$ cat src/rtl/uart_pkg.sv
// rtl/uart_pkg.sv - shared types and helpers for the parametrised UART transceiver
//  parity_t    : line parity mode (none / even / odd)
//  tx_state_t  : transmitter frame position
//  rx_state_t  : receiver frame position, incl. BREAK wait after a framing error
//  IDX_W       : width of the per-frame bit index (longest frame is 13 bits)
//  frame_bits(): total bits per frame, start + data + optional parity + stop
package uart_pkg;

  typedef enum logic [1:0] {
    PAR_NONE = 2'd0,
    PAR_EVEN = 2'd1,
    PAR_ODD  = 2'd2
  } parity_t;

  typedef enum logic [2:0] {
    TX_IDLE,
    TX_START,
    TX_DATA,
    TX_PARITY,
    TX_STOP
  } tx_state_t;

  typedef enum logic [2:0] {
    RX_IDLE,
    RX_START,
    RX_DATA,
    RX_PARITY,
    RX_STOP,
    RX_BREAK
  } rx_state_t;

  localparam int IDX_W = 4;

  function automatic int frame_bits(input int data_w, input int parity, input int stop_bits);
    return 1 + data_w + ((parity != 0) ? 1 : 0) + stop_bits;
  endfunction

endpackage

$ cat src/rtl/uart_bit_timer.sv
// rtl/uart_bit_timer.sv - per-bit cycle counter producing mid-bit and end-bit ticks
//  clk_sis  in  system clock
//  rst      in  asynchronous active-low reset
//  clear    in  hold the count at 0 (idle); overrides enable
//  enable   in  advance the count one step per cycle
//  mid_tick out count is at CLKS_PER_BIT/2 this cycle (receiver sample point)
//  end_tick out count is at CLKS_PER_BIT-1 this cycle (last cycle of the bit)
module uart_bit_timer #(
  parameter int CLKS_PER_BIT = 16
) (
  input  logic clk_sis,
  input  logic rst,
  input  logic clear,
  input  logic enable,
  output logic mid_tick,
  output logic end_tick
);

  localparam int CNT_W = $clog2(CLKS_PER_BIT);
  localparam logic [CNT_W-1:0] CNT_MID = CNT_W'(CLKS_PER_BIT / 2);
  localparam logic [CNT_W-1:0] CNT_END = CNT_W'(CLKS_PER_BIT - 1);

  if (CLKS_PER_BIT < 4) begin : g_chk_cpb
    $error("uart_bit_timer: CLKS_PER_BIT must be at least 4");
  end

  logic [CNT_W-1:0] cnt;
  logic             run;

  assign run = enable && !clear;

  // Wraps to 0 on its own at the end of a bit, so a new bit (or a
  // back-to-back frame) starts with a fresh count without a clear cycle.
  always_ff @(posedge clk_sis or negedge rst) begin
    if (!rst) begin
      cnt <= '0;
    end else if (clear) begin
      cnt <= '0;
    end else if (run) begin
      if (cnt == CNT_END) cnt <= '0;
      else                cnt <= cnt + CNT_W'(1);
    end
  end

  assign mid_tick = run && (cnt == CNT_MID);
  assign end_tick = run && (cnt == CNT_END);

endmodule

$ cat src/rtl/uart_xcvr_param.sv
// rtl/uart_xcvr_param.sv - parametrised full-duplex UART transceiver with rx holding register
//  clk_sis        in   system clock
//  rst            in   asynchronous active-low reset
//  tx_data        in   word to send, taken on tx_valid && tx_ready
//  tx_valid       in   tx_data valid
//  tx_ready       out  transmitter can take a word (idle, or last cycle of last stop bit)
//  tx             out  serial out, idle high
//  rx             in   serial in, asynchronous to clk_sis
//  rx_data        out  last received word
//  rx_valid       out  rx_data not yet consumed
//  rx_ready       in   consumer takes rx_data on rx_valid && rx_ready
//  rx_parity_err  out  parity mismatch on the word in rx_data
//  rx_frame_err   out  a stop bit was sampled 0 on the word in rx_data
//  rx_overrun     out  sticky: an unconsumed word was overwritten
module uart_xcvr_param
  import uart_pkg::*;
#(
  parameter int DATA_W       = 8,
  parameter int CLKS_PER_BIT = 16,
  parameter int PARITY       = 0,
  parameter int STOP_BITS    = 1
) (
  input  logic              clk_sis,
  input  logic              rst,
  input  logic [DATA_W-1:0] tx_data,
  input  logic              tx_valid,
  output logic              tx_ready,
  output logic              tx,
  input  logic              rx,
  output logic [DATA_W-1:0] rx_data,
  output logic              rx_valid,
  input  logic              rx_ready,
  output logic              rx_parity_err,
  output logic              rx_frame_err,
  output logic              rx_overrun
);

  localparam int      FRAME_BITS  = frame_bits(DATA_W, PARITY, STOP_BITS);
  localparam parity_t PAR_MODE    = parity_t'(PARITY[1:0]);
  localparam bit      HAS_PAR     = (PAR_MODE != PAR_NONE);
  localparam logic    PAR_ODD_BIT = (PAR_MODE == PAR_ODD);

  // Frame bit index: 0 = start, 1..DATA_W = data, then parity, then stop bits.
  localparam logic [IDX_W-1:0] IDX_DATA_LAST = IDX_W'(DATA_W);
  localparam logic [IDX_W-1:0] IDX_LAST      = IDX_W'(FRAME_BITS - 1);

  if (DATA_W < 5 || DATA_W > 9) begin : g_chk_data_w
    $error("uart_xcvr_param: DATA_W must be 5..9");
  end
  if (PARITY < 0 || PARITY > 2) begin : g_chk_parity
    $error("uart_xcvr_param: PARITY must be 0, 1 or 2");
  end
  if (STOP_BITS != 1 && STOP_BITS != 2) begin : g_chk_stop
    $error("uart_xcvr_param: STOP_BITS must be 1 or 2");
  end

  // ---------------------------------------------------------------- TX
  tx_state_t         tx_state, tx_state_nxt;
  logic [DATA_W-1:0] tx_shift;
  logic              tx_par;
  logic [IDX_W-1:0]  tx_idx;
  logic              tx_end;
  logic              tx_mid_unused;
  logic              tx_last;
  logic              tx_accept;

  uart_bit_timer #(.CLKS_PER_BIT(CLKS_PER_BIT)) u_tx_timer (
    .clk_sis  (clk_sis),
    .rst      (rst),
    .clear    (tx_state == TX_IDLE),
    .enable   (1'b1),
    .mid_tick (tx_mid_unused),
    .end_tick (tx_end)
  );

  always_ff @(posedge clk_sis or negedge rst) begin
    if (!rst) tx_state <= TX_IDLE;
    else      tx_state <= tx_state_nxt;
  end

  always_comb begin
    tx_state_nxt = tx_state;
    tx           = 1'b1;
    // Ready in the final cycle of the last stop bit lets the next start bit
    // follow with no idle gap.
    tx_last      = (tx_state == TX_STOP) && tx_end && (tx_idx == IDX_LAST);
    tx_ready     = (tx_state == TX_IDLE) || tx_last;
    tx_accept    = tx_valid && tx_ready;
    case (tx_state)
      TX_IDLE: begin
        if (tx_accept) tx_state_nxt = TX_START;
      end
      TX_START: begin
        tx = 1'b0;
        if (tx_end) tx_state_nxt = TX_DATA;
      end
      TX_DATA: begin
        tx = tx_shift[0];
        if (tx_end && tx_idx == IDX_DATA_LAST) tx_state_nxt = HAS_PAR ? TX_PARITY : TX_STOP;
      end
      TX_PARITY: begin
        tx = tx_par;
        if (tx_end) tx_state_nxt = TX_STOP;
      end
      TX_STOP: begin
        if (tx_last) tx_state_nxt = tx_accept ? TX_START : TX_IDLE;
      end
      default: tx_state_nxt = TX_IDLE;
    endcase
  end

  always_ff @(posedge clk_sis or negedge rst) begin
    if (!rst) begin
      tx_shift <= '0;
      tx_par   <= 1'b0;
      tx_idx   <= '0;
    end else if (tx_accept) begin
      tx_shift <= tx_data;
      tx_par   <= (^tx_data) ^ PAR_ODD_BIT;
      tx_idx   <= '0;
    end else if (tx_end) begin
      tx_idx <= tx_idx + IDX_W'(1);
      if (tx_state == TX_DATA) tx_shift <= tx_shift >> 1;
    end
  end

  // ---------------------------------------------------------------- RX
  logic              rx_meta, rx_s;
  rx_state_t         rx_state, rx_state_nxt;
  logic [IDX_W-1:0]  rx_idx;
  logic [DATA_W-1:0] rx_shift;
  logic              rx_par_bit;
  logic              rx_stop_bad;
  logic              rx_mid;
  logic              rx_end_unused;
  logic              rx_timer_clear;
  logic              rx_load;
  logic              rx_frame_bad;
  logic              rx_par_bad;
  logic              rx_take;

  // Synchroniser resets to the idle (high) line level so reset release
  // never looks like a start bit.
  always_ff @(posedge clk_sis or negedge rst) begin
    if (!rst) begin
      rx_meta <= 1'b1;
      rx_s    <= 1'b1;
    end else begin
      rx_meta <= rx;
      rx_s    <= rx_meta;
    end
  end

  assign rx_timer_clear = (rx_state == RX_IDLE) || (rx_state == RX_BREAK);

  // Counter starts at the falling edge, so every later mid_tick lands in the
  // middle of a bit without re-aligning.
  uart_bit_timer #(.CLKS_PER_BIT(CLKS_PER_BIT)) u_rx_timer (
    .clk_sis  (clk_sis),
    .rst      (rst),
    .clear    (rx_timer_clear),
    .enable   (!rx_timer_clear),
    .mid_tick (rx_mid),
    .end_tick (rx_end_unused)
  );

  always_ff @(posedge clk_sis or negedge rst) begin
    if (!rst) rx_state <= RX_IDLE;
    else      rx_state <= rx_state_nxt;
  end

  always_comb begin
    rx_state_nxt = rx_state;
    rx_load      = 1'b0;
    // Includes the stop bit being sampled in this very cycle.
    rx_frame_bad = rx_stop_bad | ~rx_s;
    rx_par_bad   = HAS_PAR & ((^rx_shift) ^ rx_par_bit ^ PAR_ODD_BIT);
    case (rx_state)
      RX_IDLE: begin
        if (!rx_s) rx_state_nxt = RX_START;
      end
      RX_START: begin
        if (rx_mid) rx_state_nxt = rx_s ? RX_IDLE : RX_DATA;
      end
      RX_DATA: begin
        if (rx_mid && rx_idx == IDX_DATA_LAST) rx_state_nxt = HAS_PAR ? RX_PARITY : RX_STOP;
      end
      RX_PARITY: begin
        if (rx_mid) rx_state_nxt = RX_STOP;
      end
      RX_STOP: begin
        if (rx_mid && rx_idx == IDX_LAST) begin
          rx_load      = 1'b1;
          rx_state_nxt = rx_frame_bad ? RX_BREAK : RX_IDLE;
        end
      end
      RX_BREAK: begin
        if (rx_s) rx_state_nxt = RX_IDLE;
      end
      default: rx_state_nxt = RX_IDLE;
    endcase
  end

  always_ff @(posedge clk_sis or negedge rst) begin
    if (!rst) begin
      rx_idx      <= '0;
      rx_shift    <= '0;
      rx_par_bit  <= 1'b0;
      rx_stop_bad <= 1'b0;
    end else if (rx_state == RX_IDLE) begin
      rx_idx      <= '0;
      rx_stop_bad <= 1'b0;
    end else if (rx_mid) begin
      rx_idx <= rx_idx + IDX_W'(1);
      case (rx_state)
        RX_DATA:   rx_shift    <= {rx_s, rx_shift[DATA_W-1:1]};
        RX_PARITY: rx_par_bit  <= rx_s;
        RX_STOP:   rx_stop_bad <= rx_stop_bad | ~rx_s;
        default:   ;
      endcase
    end
  end

  // Holding register: a new word always wins; overrun only when the old
  // word is still pending and is not being taken in the same cycle.
  assign rx_take = rx_valid && rx_ready;

  always_ff @(posedge clk_sis or negedge rst) begin
    if (!rst) begin
      rx_data       <= '0;
      rx_valid      <= 1'b0;
      rx_parity_err <= 1'b0;
      rx_frame_err  <= 1'b0;
      rx_overrun    <= 1'b0;
    end else if (rx_load) begin
      rx_data       <= rx_shift;
      rx_valid      <= 1'b1;
      rx_parity_err <= rx_par_bad;
      rx_frame_err  <= rx_frame_bad;
      rx_overrun    <= rx_valid && !rx_take;
    end else if (rx_take) begin
      rx_valid      <= 1'b0;
      rx_parity_err <= 1'b0;
      rx_frame_err  <= 1'b0;
      rx_overrun    <= 1'b0;
    end
  end

endmodule

$ cat config.mk
export PLATFORM = ihp-sg13g2
export DESIGN_NAME = uart_xcvr_param
export DESIGN_NICKNAME = d
export VERILOG_FILES = /design/src/rtl/uart_pkg.sv /design/src/rtl/uart_bit_timer.sv /design/src/rtl/uart_xcvr_param.sv
export SDC_FILE = /design/constraint.sdc
export NUM_CORES = 1
export LEC_CHECK = 0
export BUFFER_PORTS_ARGS = -buffer_cell sg13g2_buf_4
export CORE_MARGIN = 22
export CORE_UTILIZATION = 55
export DETAILED_ROUTE_END_ITERATION = 12
export PLACE_DENSITY = 0.81
export SLEW_MARGIN = 20
export SYNTH_ARGS = -nofsm -noshare
export SYNTH_HDL_FRONTEND = slang
export SYNTH_HIERARCHICAL = 1
export SYNTH_SLANG_ARGS = --single-unit
$ cat constraint.sdc
create_clock -name clk_sis -period 3.9 [get_ports clk_sis]
set_clock_uncertainty 0.1 [all_clocks]
set_input_delay 0.78 -clock clk_sis [delete_from_list [all_inputs] [get_ports clk_sis]]
set_output_delay 0.78 -clock clk_sis [all_outputs]
set_load 0.02 [all_outputs]
======== Word-level counts from Yosys, hierarchy flattened ========
Cells that the tools add are included.
cells by class
  bitwise logic cells ..................... 3
  reductions and logical operators ........ 28
  mux-type cells .......................... 38
  add/sub/neg operators ................... 4
  equality and inequality tests ........... 27
operator list
  cell                                                 count
  two-way mux 3 bit                                    12
  two-way mux 4 bit                                    8
  equality test 4 bit, second input constant           7
  two-way mux 8 bit                                    3
  != test 2 bit, second input constant                 11
  one-hot mux 3 bit (6 select lines)                   1
  adder 4 x 1 -> 4 bit, second input constant          4
  one-hot mux 3 bit (5 select lines)                   1
  equality test 3 x 2 -> 1 bit, second input constant  4
  two-way mux 1 bit                                    11
  logical AND 1 bit                                    10
  nonzero test 2 bit                                   5
  equality test 3 bit, second input constant           3
  parity 8 bit                                         1
  equality test 3 x 1 -> 1 bit, second input constant  2
  zero test 3 bit                                      2
  AND reduction 6 bit                                  1
  AND reduction 5 bit                                  1
  AND reduction 2 bit                                  2
  zero test 1 bit                                      3
  one-hot mux 1 bit (3 select lines)                   1
  AND reduction 3 bit                                  1
  logical OR 1 bit                                     2
  two-way mux 2 bit                                    1
  2 further kinds                                      3
word-level totals
  output and inout port bits .............. 14
  word-level logic and storage cells ...... 117
  register bits after elaboration ......... 54
  input port bits ......................... 13

======== Depth between registers and ports, before layout ========
Gate-level depths: netlist (run 1).
  depth in word-level cells ............... 10
  gate-level depth with buffers ........... 9
  mapped depth without buffers ............ 9

======== Cells and area by module ========
The synthesis (run 1) kept the hierarchy.
modules (own cells, without submodules)
  module           cells an instance  instances  area an instance (um^2)  seq. area each (um^2)
  uart_xcvr_param  196                1          3977.0                   2204.5
  uart_bit_timer   19                 2          350.2                    196.0

======== Least setup slack after synthesis (run 1) ========
No wires, ideal clock.
  path kind ............................... register -> output
  from .................................... register tx_state[2]
  to ...................................... output tx_ready
  arrival time ............................ 1.140 ns
  cell stages (with the launch flop) ...... 8
  buffers on the path ..................... 1
  required time ........................... 3.020 ns
  slack ................................... 1.880 ns
  path through ............................ dfrbpq_1 buf_16 nor3_1 nand3b_1 nor2_1 and2_1 nand3_1 a21oi_1
on the way
  longest elaborated chain between the ends .. 6
  elaborated cells on any way between the ends .. 7
  those cells by class .................... 1 x eq/ne; 6 x reduce/logical
RTL lines
  element                         RTL line               text
  from (decl)                     uart_xcvr_param.sv:58  tx_state_t tx_state, tx_state_nxt;
  from (signal assigned)          uart_xcvr_param.sv:78  else tx_state <= tx_state_nxt;
  zero test 3 bit                 uart_xcvr_param.sv:70  .clear (tx_state == TX_IDLE),
  zero test 1 bit                 uart_bit_timer.sv:30   assign run = enable && !clear;
  logical AND 1 bit               uart_bit_timer.sv:46   assign end_tick = run && (cnt == CNT_END);
  via tx_end                      uart_xcvr_param.sv:62  logic tx_end;
  logical AND 1 bit (2 in a row)  uart_xcvr_param.sv:86  tx_last = (tx_state == TX_STOP) && tx_end && (tx_idx == IDX_LAST);
  logical OR 1 bit                uart_xcvr_param.sv:87  tx_ready = (tx_state == TX_IDLE) || tx_last;
  to (decl)                       uart_xcvr_param.sv:27  output logic tx_ready,
The timed path passes the listed nets, and every way through them passes these cells.

======== Final worst setup path (run 1) ========
  from .................................... register tx_state[1]
  to ...................................... output tx_ready
Same word-level chain as after synthesis.

==> out/qor.csv, run 1 <==
stage,metric,value,unit
run_status,outcome,finished clean,
setup_path,crit_path_max_incr_delay,290,ps
grt,antenna_found_initial,0,
timing,hold_violations,0,
synth,syn_area,4650,sq um
drt,top_layer,Metal4,
flow_run,max_cap_viol_count,0,
drt,drc,0,
timing,setup_violations,0,
timing,fmaxAchievable,411,MHz
grt,grt_max_degree,9,
cts,cts_buffer_depth,2,
grt,grt.overflow.total,0,
pwr,peakVddDrop,1050,uV
setup_path,required,3020,ps
drt,first_pass_iters,4,
timing,fin_crit,2430,ps
timing,relSlewSlack,0.807,
placement,dp.cells,267,
die,start_util,0.559,
pwr,p_per_area,253,nW/um^2
layout,n_antenna_cell,0,
synth,avgSynthCellArea,20.1,sq um
drt,routedWlPerCell,22.7,microns
worst_hold_path,hp-class,register to register,
drt,vias,1670,
cts,htree_num_levels,3,
cts,clock_latency,230,ps
setup_path,path_cells,nor3_1 -> nand3b_1 -> nor2_1 -> and2_1 -> nand3_1 -> a21oi_1 -> buf_4,
die,die_x,136,microns
timing,whs,99.5,ps
grt,grt_pass1_vias,1767,
setup_path,cp_top_family,simple AND/OR/NAND/NOR gates,
placement,dpl_cell_area,5020,sq um
layout,area_growth,11.2,%
timing,setup_slack,1470,ps
cts,clkTransAtPathRegs,50,ps
timing,report.final.slew_viol_count,0,
drt,metal4_length,87,microns
drt,vias_per_cell,5.99,
placement,io_buffers,25,
placement,dp_hpwl,4900,microns
placement,pre_cts_slack,1710,ps
pwr,p_leak,226,nW
setup_path,crit_arrival,1550,ps
timing,post-route-period-util,0.624,
cts,cts_made_buffers,9,
pwr,clockPowerShare,0.151,
layout,register_area,2600,sq um
setup_path,path_class,register to output pin,
die,io_pins,27,
timing,rsz0062_at_grt,false,
drt,antenna_left,0,
cts,cts_resized,0,
placement,gp_congestion,0.517,
timing,fin_setup_tns,0,ps
drt,wl_metal2,3330,microns
cts,clock-root-buffer,buf_4,
die,taps,0,
drt,initialDrtViolationCount,93,
setup_path,end_kind,output pin,
layout,utilization,0.622,
timing,drv_fanout,0,
die,dieArea,18500,sq um
layout,multi_input_area,1830,sq um
die,die_h,136,microns
layout,nFillCells,412,
timing,tightest_slew,485,ps
pwr,p_int,1.04,mW
grt,grt_pass1_wl,10600,microns
setup_path,start_kind,register,
cts,cts_tree,built,
pwr,p_total,1.31,mW
pwr,power_frac_comb,0.155,
pwr,p_switching,0.262,mW
grt,grt_use_total,0.0519,
cts,cts-hold-fix-buffers,0,
synth,synthCells,231,
layout,finalNetCount,291,
pwr,p_sw_frac,0.201,
die,num_rows,24,
setup_path,crit_fanout,8,
synth,synth_warnings,5,
die,core-area,8320,sq um
pwr,p_seq_frac,0.694,
layout,fin_area,5170,sq um
setup_path,crit_buf_inv,1,
drt,wl_metal3,2900,microns
cts,cts_setup_buffers,0,
layout,fin_cells,279,
layout,drive_gt1_frac,0.143,
setup_path,cpMaxStageDelayCell,dfrbpq_1,
drt,wl,6320,microns
cts,clkSinkCount,53,
-- metal layers --
metal / vias to the layer above / track usage
Metal5: - / 0
Metal4: 0 / 0
Metal3: 25 / 0.0817
Metal2: 723 / 0.132
Metal1: 922 / -
-- final timing paths --
| kind | cells past startpoint | slack (ps) | end | start |
|---|---|---|---|---|
| max | 7 | 1470 | tx_ready | tx_state[1]$_DFFE_PN0P_ |
| min | 0 | 100 | rx_s$_DFF_PN1_ | rx_meta$_DFF_PN1_ |
| max reg2reg | 9 | 1710 | rx_data[3]$_DFFE_PN0P_ | rx_state[2]$_DFFE_PN0P_ |
| min reg2reg | 0 | 100 | rx_s$_DFF_PN1_ | rx_meta$_DFF_PN1_ |
| max in group asynchronous | 4 | 2330 | tx_idx[3]$_DFFE_PN0P_ | rst |
| min in group asynchronous | 1 | 630 | tx_shift[4]$_DFFE_PN0P_ | rst |
-- cell usage in the layout, fill, tap and decap left out, types with 8 or more instances in the layout --
cell type / count
buf_1: 12
nor2_1: 22
buf_4: 34
nand3_1: 9
mux2_1: 32
inv_1: 19
dfrbpq_1: 53
xnor2_1: 15
o21ai_1: 11
xor2_1: 8
a21oi_1: 10
-- flip-flops by register name, indices dropped and copies added, names as in the netlist, 3 cells and up --
register and flops:
u_rx_timer/cnt 4, rx_shift 8, tx_state 3, tx_shift 8, rx_state 3, tx_idx 4
u_tx_timer/cnt 4, rx_data 8, rx_idx 4
-- layout make-up --
| class | count | share of cell area |
|---|---|---|
| Clock buffer | 9 | 0.0253 |
| Clock inverter | 3 | 0.00316 |
| Inverter | 18 | 0.0204 |
| Multi-Input combinational cell | 153 | 0.354 |
| Sequential cell | 53 | 0.502 |
| Tie cell | 6 | 0.00842 |
| Timing Repair Buffer | 37 | 0.0870 |
-- power groups by stage --
| stage | sequential, mW | clock [mW] | combinational (mW) |
|---|---|---|---|
| floorplan | 0.902 | 0 | 0.160 |
| global placement | 0.912 | 0 | 0.197 |
| detailed placement | 0.916 | 0 | 0.201 |
| CTS | 0.906 | 0.202 | 0.204 |
| global route | 0.914 | 0.223 | 0.226 |
| finish | 0.907 | 0.197 | 0.203 |
No activity file was read; power rests on OpenSTA's default activity.
==> run 2, diff against run 1 <==
Settings changed: CORE_UTILIZATION 55 to 52.
Clock period 3.9 ns to 2.2 ns, I/O delays scaled along.
==> out/qor.csv, run 2 (same netlist as run 1, synthesis figures left out) <==
stage,metric,value,unit
pwr,p_seq_frac,0.696,
timing,drv_fanout,0,
setup_path,ff2ff_setup_slack,310,ps
cts,clkSinkCount,53,
setup_path,path_class,register to output pin,
setup_path,r2r_cells,8,
layout,layout_commonest_cell,dfrbpq_1,
timing,fin_crit,2030,ps
grt,grt_pass1_vias,1701,
setup_path,end_kind,output pin,
timing,fin_setup_tns,0,ps
setup_path,crit_end,tx_ready,
setup_path,required,1660,ps
grt,grt_max_degree,9,
setup_path,crit_arrival,1490,ps
drt,first_pass_iters,4,
flow_run,max_cap_viol_count,0,
drt,initialDrtViolationCount,86,
setup_path,crit_fanout,8,
die,start_util,0.545,
layout,top_regs,"rx_data: 8 flops, rx_shift: 8 flops, tx_shift: 8 flops",
timing,setup_slack,171,ps
cts,cts_buffer_depth,2,
pwr,p_per_area,445,nW/um^2
cts,cts_made_buffers,9,
layout,final_cell_mix,"dfrbpq_1 (53), buf_4 (34), mux2_1 (32)",
pwr,peakVddDrop,3570,uV
layout,finalNetCount,293,
grt,use_metal2,0.120,
worst_hold_path,hp-class,register to register,
setup_path,start_kind,register,
layout,nFillCells,435,
grt,busiest_layer,Metal2,
cts,cts-hold-fix-buffers,0,
timing,relSlewSlack,0.818,
timing,tightest_slew,458,ps
drt,antenna_left,0,
die,taps,0,
die,core-area,8530,sq um
die,io_pins,27,
grt,globalRoutemetal4Util,0,
grt,gr-usage-metal3,0.0758,
pwr,p_sw_frac,0.198,
setup_path,r2r-start,rx_state[2]$_DFFE_PN0P_,
grt,grt_pass1_wl,10300,microns
drt,drc,0,
pwr,p_int,1.85,mW
drt,routedWlPerCell,22.0,microns
grt,grt_use_total,0.0476,
placement,dpl_cell_area,5040,sq um
layout,multi_input_area,1830,sq um
cts,htree_num_levels,3,
layout,n_antenna_cell,0,
timing,hold_violations,0,
grt,antenna_found_initial,0,
placement,io_buffers,25,
placement,gp_congestion,0.530,
layout,drive_gt1_frac,0.149,
timing,post-route-period-util,0.922,
die,die_h,139,microns
cts,clock_latency,230,ps
pwr,p_switching,0.458,mW
timing,report.final.slew_viol_count,0,
grt,grt.overflow.total,0,
cts,cts_tree,built,
cts,clock-root-buffer,buf_4,
drt,wl,6190,microns
drt,vias,1620,
pwr,p_leak,239,nW
setup_path,worstSetupStartpoint,tx_state[1]$_DFFE_PN0P_,
pwr,clockPowerShare,0.151,
die,num_rows,24,
placement,pre_cts_slack,277,ps
cts,clkTransAtPathRegs,50,ps
placement,dp_hpwl,4830,microns
timing,setup_violations,0,
cts,cts_setup_buffers,0,
timing,whs,103,ps
setup_path,timing.rr.end,rx_shift[6]$_DFFE_PN0P_,
drt,vias_per_cell,5.77,
die,dieArea,19200,sq um
layout,utilization,0.608,
layout,register_area,2600,sq um
pwr,power_frac_comb,0.153,
timing,rsz0062_at_grt,false,
timing,fmaxAchievable,493,MHz
layout,area_growth,11.6,%
run_status,outcome,finished clean,
layout,fin_area,5190,sq um
die,die_x,139,microns
-- run 2: power by group through the flow --
stage,Clock [mW],Combinational (mW),Sequential (mW)
after floorplan,0,0.283,1.60
after global placement,0,0.345,1.62
after detailed placement,0,0.348,1.63
after CTS,0.360,0.355,1.61
after global routing,0.390,0.396,1.62
final,0.348,0.353,1.61
-- run 2: worst min-delay path by stage --
stage                            startpoint              to  slack, ps  depth (start not counted)
after floorplan           rx_meta$_DFF_PN1_  rx_s$_DFF_PN1_         80                          0
after CTS                 rx_meta$_DFF_PN1_  rx_s$_DFF_PN1_        110                          0
after detailed placement  rx_meta$_DFF_PN1_  rx_s$_DFF_PN1_        100                          0
final                     rx_meta$_DFF_PN1_  rx_s$_DFF_PN1_        100                          0
after global placement    rx_meta$_DFF_PN1_  rx_s$_DFF_PN1_        100                          0
after global routing      rx_meta$_DFF_PN1_  rx_s$_DFF_PN1_        120                          0
-- run 2: stage by stage --
stage	power (mW)	instances
3_5_place_dp	1.98	269
2_1_floorplan	1.88	235
6_report	2.31	281
3_3_place_gp	1.97	269
5_1_grt	2.41	281
4_1_cts	2.32	281
-- run 2: cell type report --
type | count | share of cell area
timing repair buffer | 39 | 0.0898
clock buffer | 9 | 0.0252
tie | 6 | 0.00839
sequential | 53 | 0.500
multi-input combinational | 153 | 0.353
clock inverter | 3 | 0.00315
inverter | 18 | 0.0203
-- run 2: worst max-delay path, cell delays in order (launching register included) --
cell      delay, ps
dfrbpq_1        280
nor3_1          140
nand3b_1        140
nor2_2          130
and2_1          160
nand3_1         160
a21oi_1         120
buf_4           120
-- run 2: timing repair --
| item | 4_1_cts | 5_1_grt |
|---|---|---|
| hold endpoints to repair | 0 | 0 |
| gates resized for setup | 0 | 1 |
| endpoints found under the setup margin | 0 | 1 |
-- run 2: layer usage --
metal   wire length (microns)  part of all wire
Metal5                      0                 0
Metal4                     47            0.0076
Metal3                   2860              0.46
Metal2                   3280              0.53
==> run 3, diff against run 2 <==
Settings changed: MAX_ROUTING_LAYER set to Metal4.
==> out/qor.csv, run 3 (same netlist as run 1, synthesis figures left out) <==
stage,metric,value,unit
timing,fin_crit,2030,ps
pwr,peakVddDrop,3580,uV
worst_hold_path,hp-class,register to register,
cts,cts_resized,0,
setup_path,cp_top_family,simple AND/OR/NAND/NOR gates,
grt,grt_pass1_vias,1712,
pwr,p_per_area,445,nW/um^2
drt,metal4_length,44,microns
die,die_x,139,microns
layout,top_regs,"rx_data: 8 flops, rx_shift: 8 flops, tx_shift: 8 flops",
cts,clkTransAtPathRegs,50,ps
layout,register_area,2600,sq um
drt,initialDrtViolationCount,81,
timing,tightest_slew,455,ps
setup_path,end_kind,output pin,
layout,layout_commonest_cell,dfrbpq_1,
drt,routedWlPerCell,22.0,microns
layout,multi_input_area,1830,sq um
die,core-area,8530,sq um
setup_path,cpMaxStageDelayCell,dfrbpq_1,
drt,vias_per_cell,5.80,
placement,io_buffers,25,
timing,relSlewSlack,0.818,
run_status,outcome,finished clean,
setup_path,path_cells,nor3_1 -> nand3b_1 -> nor2_2 -> and2_1 -> nand3_1 -> a21oi_1 -> buf_4,
drt,antenna_left,0,
drt,first_pass_iters,4,
drt,wl_metal3,2850,microns
drt,wl,6190,microns
cts,clkSinkCount,53,
setup_path,crit_arrival,1490,ps
setup_path,path_class,register to output pin,
grt,grt_max_degree,9,
die,die_h,139,microns
flow_run,max_cap_viol_count,0,
cts,cts_made_buffers,9,
layout,finalNetCount,293,
cts,cts_tree,built,
grt,grt.overflow.total,0,
cts,clock_latency,230,ps
setup_path,start_kind,register,
die,taps,0,
die,start_util,0.545,
drt,drc,0,
layout,drive_gt1_frac,0.149,
grt,grt_use_total,0.0664,
die,num_rows,24,
timing,whs,101,ps
timing,rsz0062_at_grt,false,
timing,fmaxAchievable,493,MHz
die,dieArea,19200,sq um
timing,setup_violations,0,
timing,fin_setup_tns,0,ps
timing,post-route-period-util,0.922,
cts,cts_setup_buffers,0,
drt,wl_metal2,3290,microns
setup_path,required,1660,ps
die,io_pins,27,
setup_path,crit_buf_inv,1,
layout,area_growth,11.6,%
setup_path,crit_fanout,8,
grt,antenna_found_initial,0,
timing,drv_fanout,0,
placement,dp_hpwl,4830,microns
layout,final_cell_mix,"dfrbpq_1 (53), buf_4 (34), mux2_1 (32)",
timing,report.final.slew_viol_count,0,
cts,clock-root-buffer,buf_4,
setup_path,crit_path_max_incr_delay,280,ps
layout,nFillCells,435,
drt,vias,1630,
setup_path,ff2ff_setup_slack,310,ps
cts,cts_buffer_depth,2,
cts,htree_num_levels,3,
layout,n_antenna_cell,0,
pwr,p_leak,239,nW
timing,hold_violations,0,
cts,cts-hold-fix-buffers,0,
placement,gp_congestion,0.658,
grt,grt_pass1_wl,10400,microns
run 3: cell counts in the layout (fill, tap and decap cells not counted):
No cell type changed its count.
run 3: layer usage:
metal / GRT usage / share of wire / up-vias
Metal1: - / - / 923
Metal2: 0.120 / 0.53 / 696
Metal3: 0.0758 / 0.46 / 11
Metal4: 0 / 0.0071 / 0
Metal5: - / 0 / -
run 3: per-stage QoR:
| stage | total power, mW | setup WS [ps] | utilization | std cells | instance area, sq um |
|---|---|---|---|---|---|
| finish | 2.31 | 171 | 0.608 | 281 | 5190 |
| global route | 2.41 | 12.5 | 0.608 | 281 | 5190 |
| CTS | 2.32 | 75.5 | 0.608 | 281 | 5190 |
| detailed placement | 1.98 | 277 | 0.591 | 269 | 5040 |
| global placement | 1.97 | 298 | 0.591 | 269 | 5040 |
| floorplan | 1.88 | 449 | - | 235 | 4680 |
run 3: final cells by class:
type,instances,area share
clock inverters,3,0.00315
repair buffers,39,0.0898
tie cells,6,0.00839
clock buffers,9,0.0252
flip-flops and latches,53,0.500
multi-input cells,153,0.353
inverters,18,0.0203
run 3: path summary, 6_finish.rpt:
kind | start | to | cells after the start
worst max register to register | rx_state[0]$_DFFE_PN0P_ | rx_shift[6]$_DFFE_PN0P_ | 8
worst max-delay path | tx_state[1]$_DFFE_PN0P_ | tx_ready | 7
worst min register to register | rx_meta$_DFF_PN1_ | rx_s$_DFF_PN1_ | 0
max in group asynchronous | rst | rx_data[1]$_DFFE_PN0P_ | 3
worst min-delay path | rx_meta$_DFF_PN1_ | rx_s$_DFF_PN1_ | 0
min in group asynchronous | rst | tx_shift[3]$_DFFE_PN0P_ | 1
run 3: where the power goes:
| group | internal, mW | switching [mW] |
|---|---|---|
| sequential | 1.51 | 0.102 |
| combinational | 0.192 | 0.163 |
| clock | 0.155 | 0.193 |
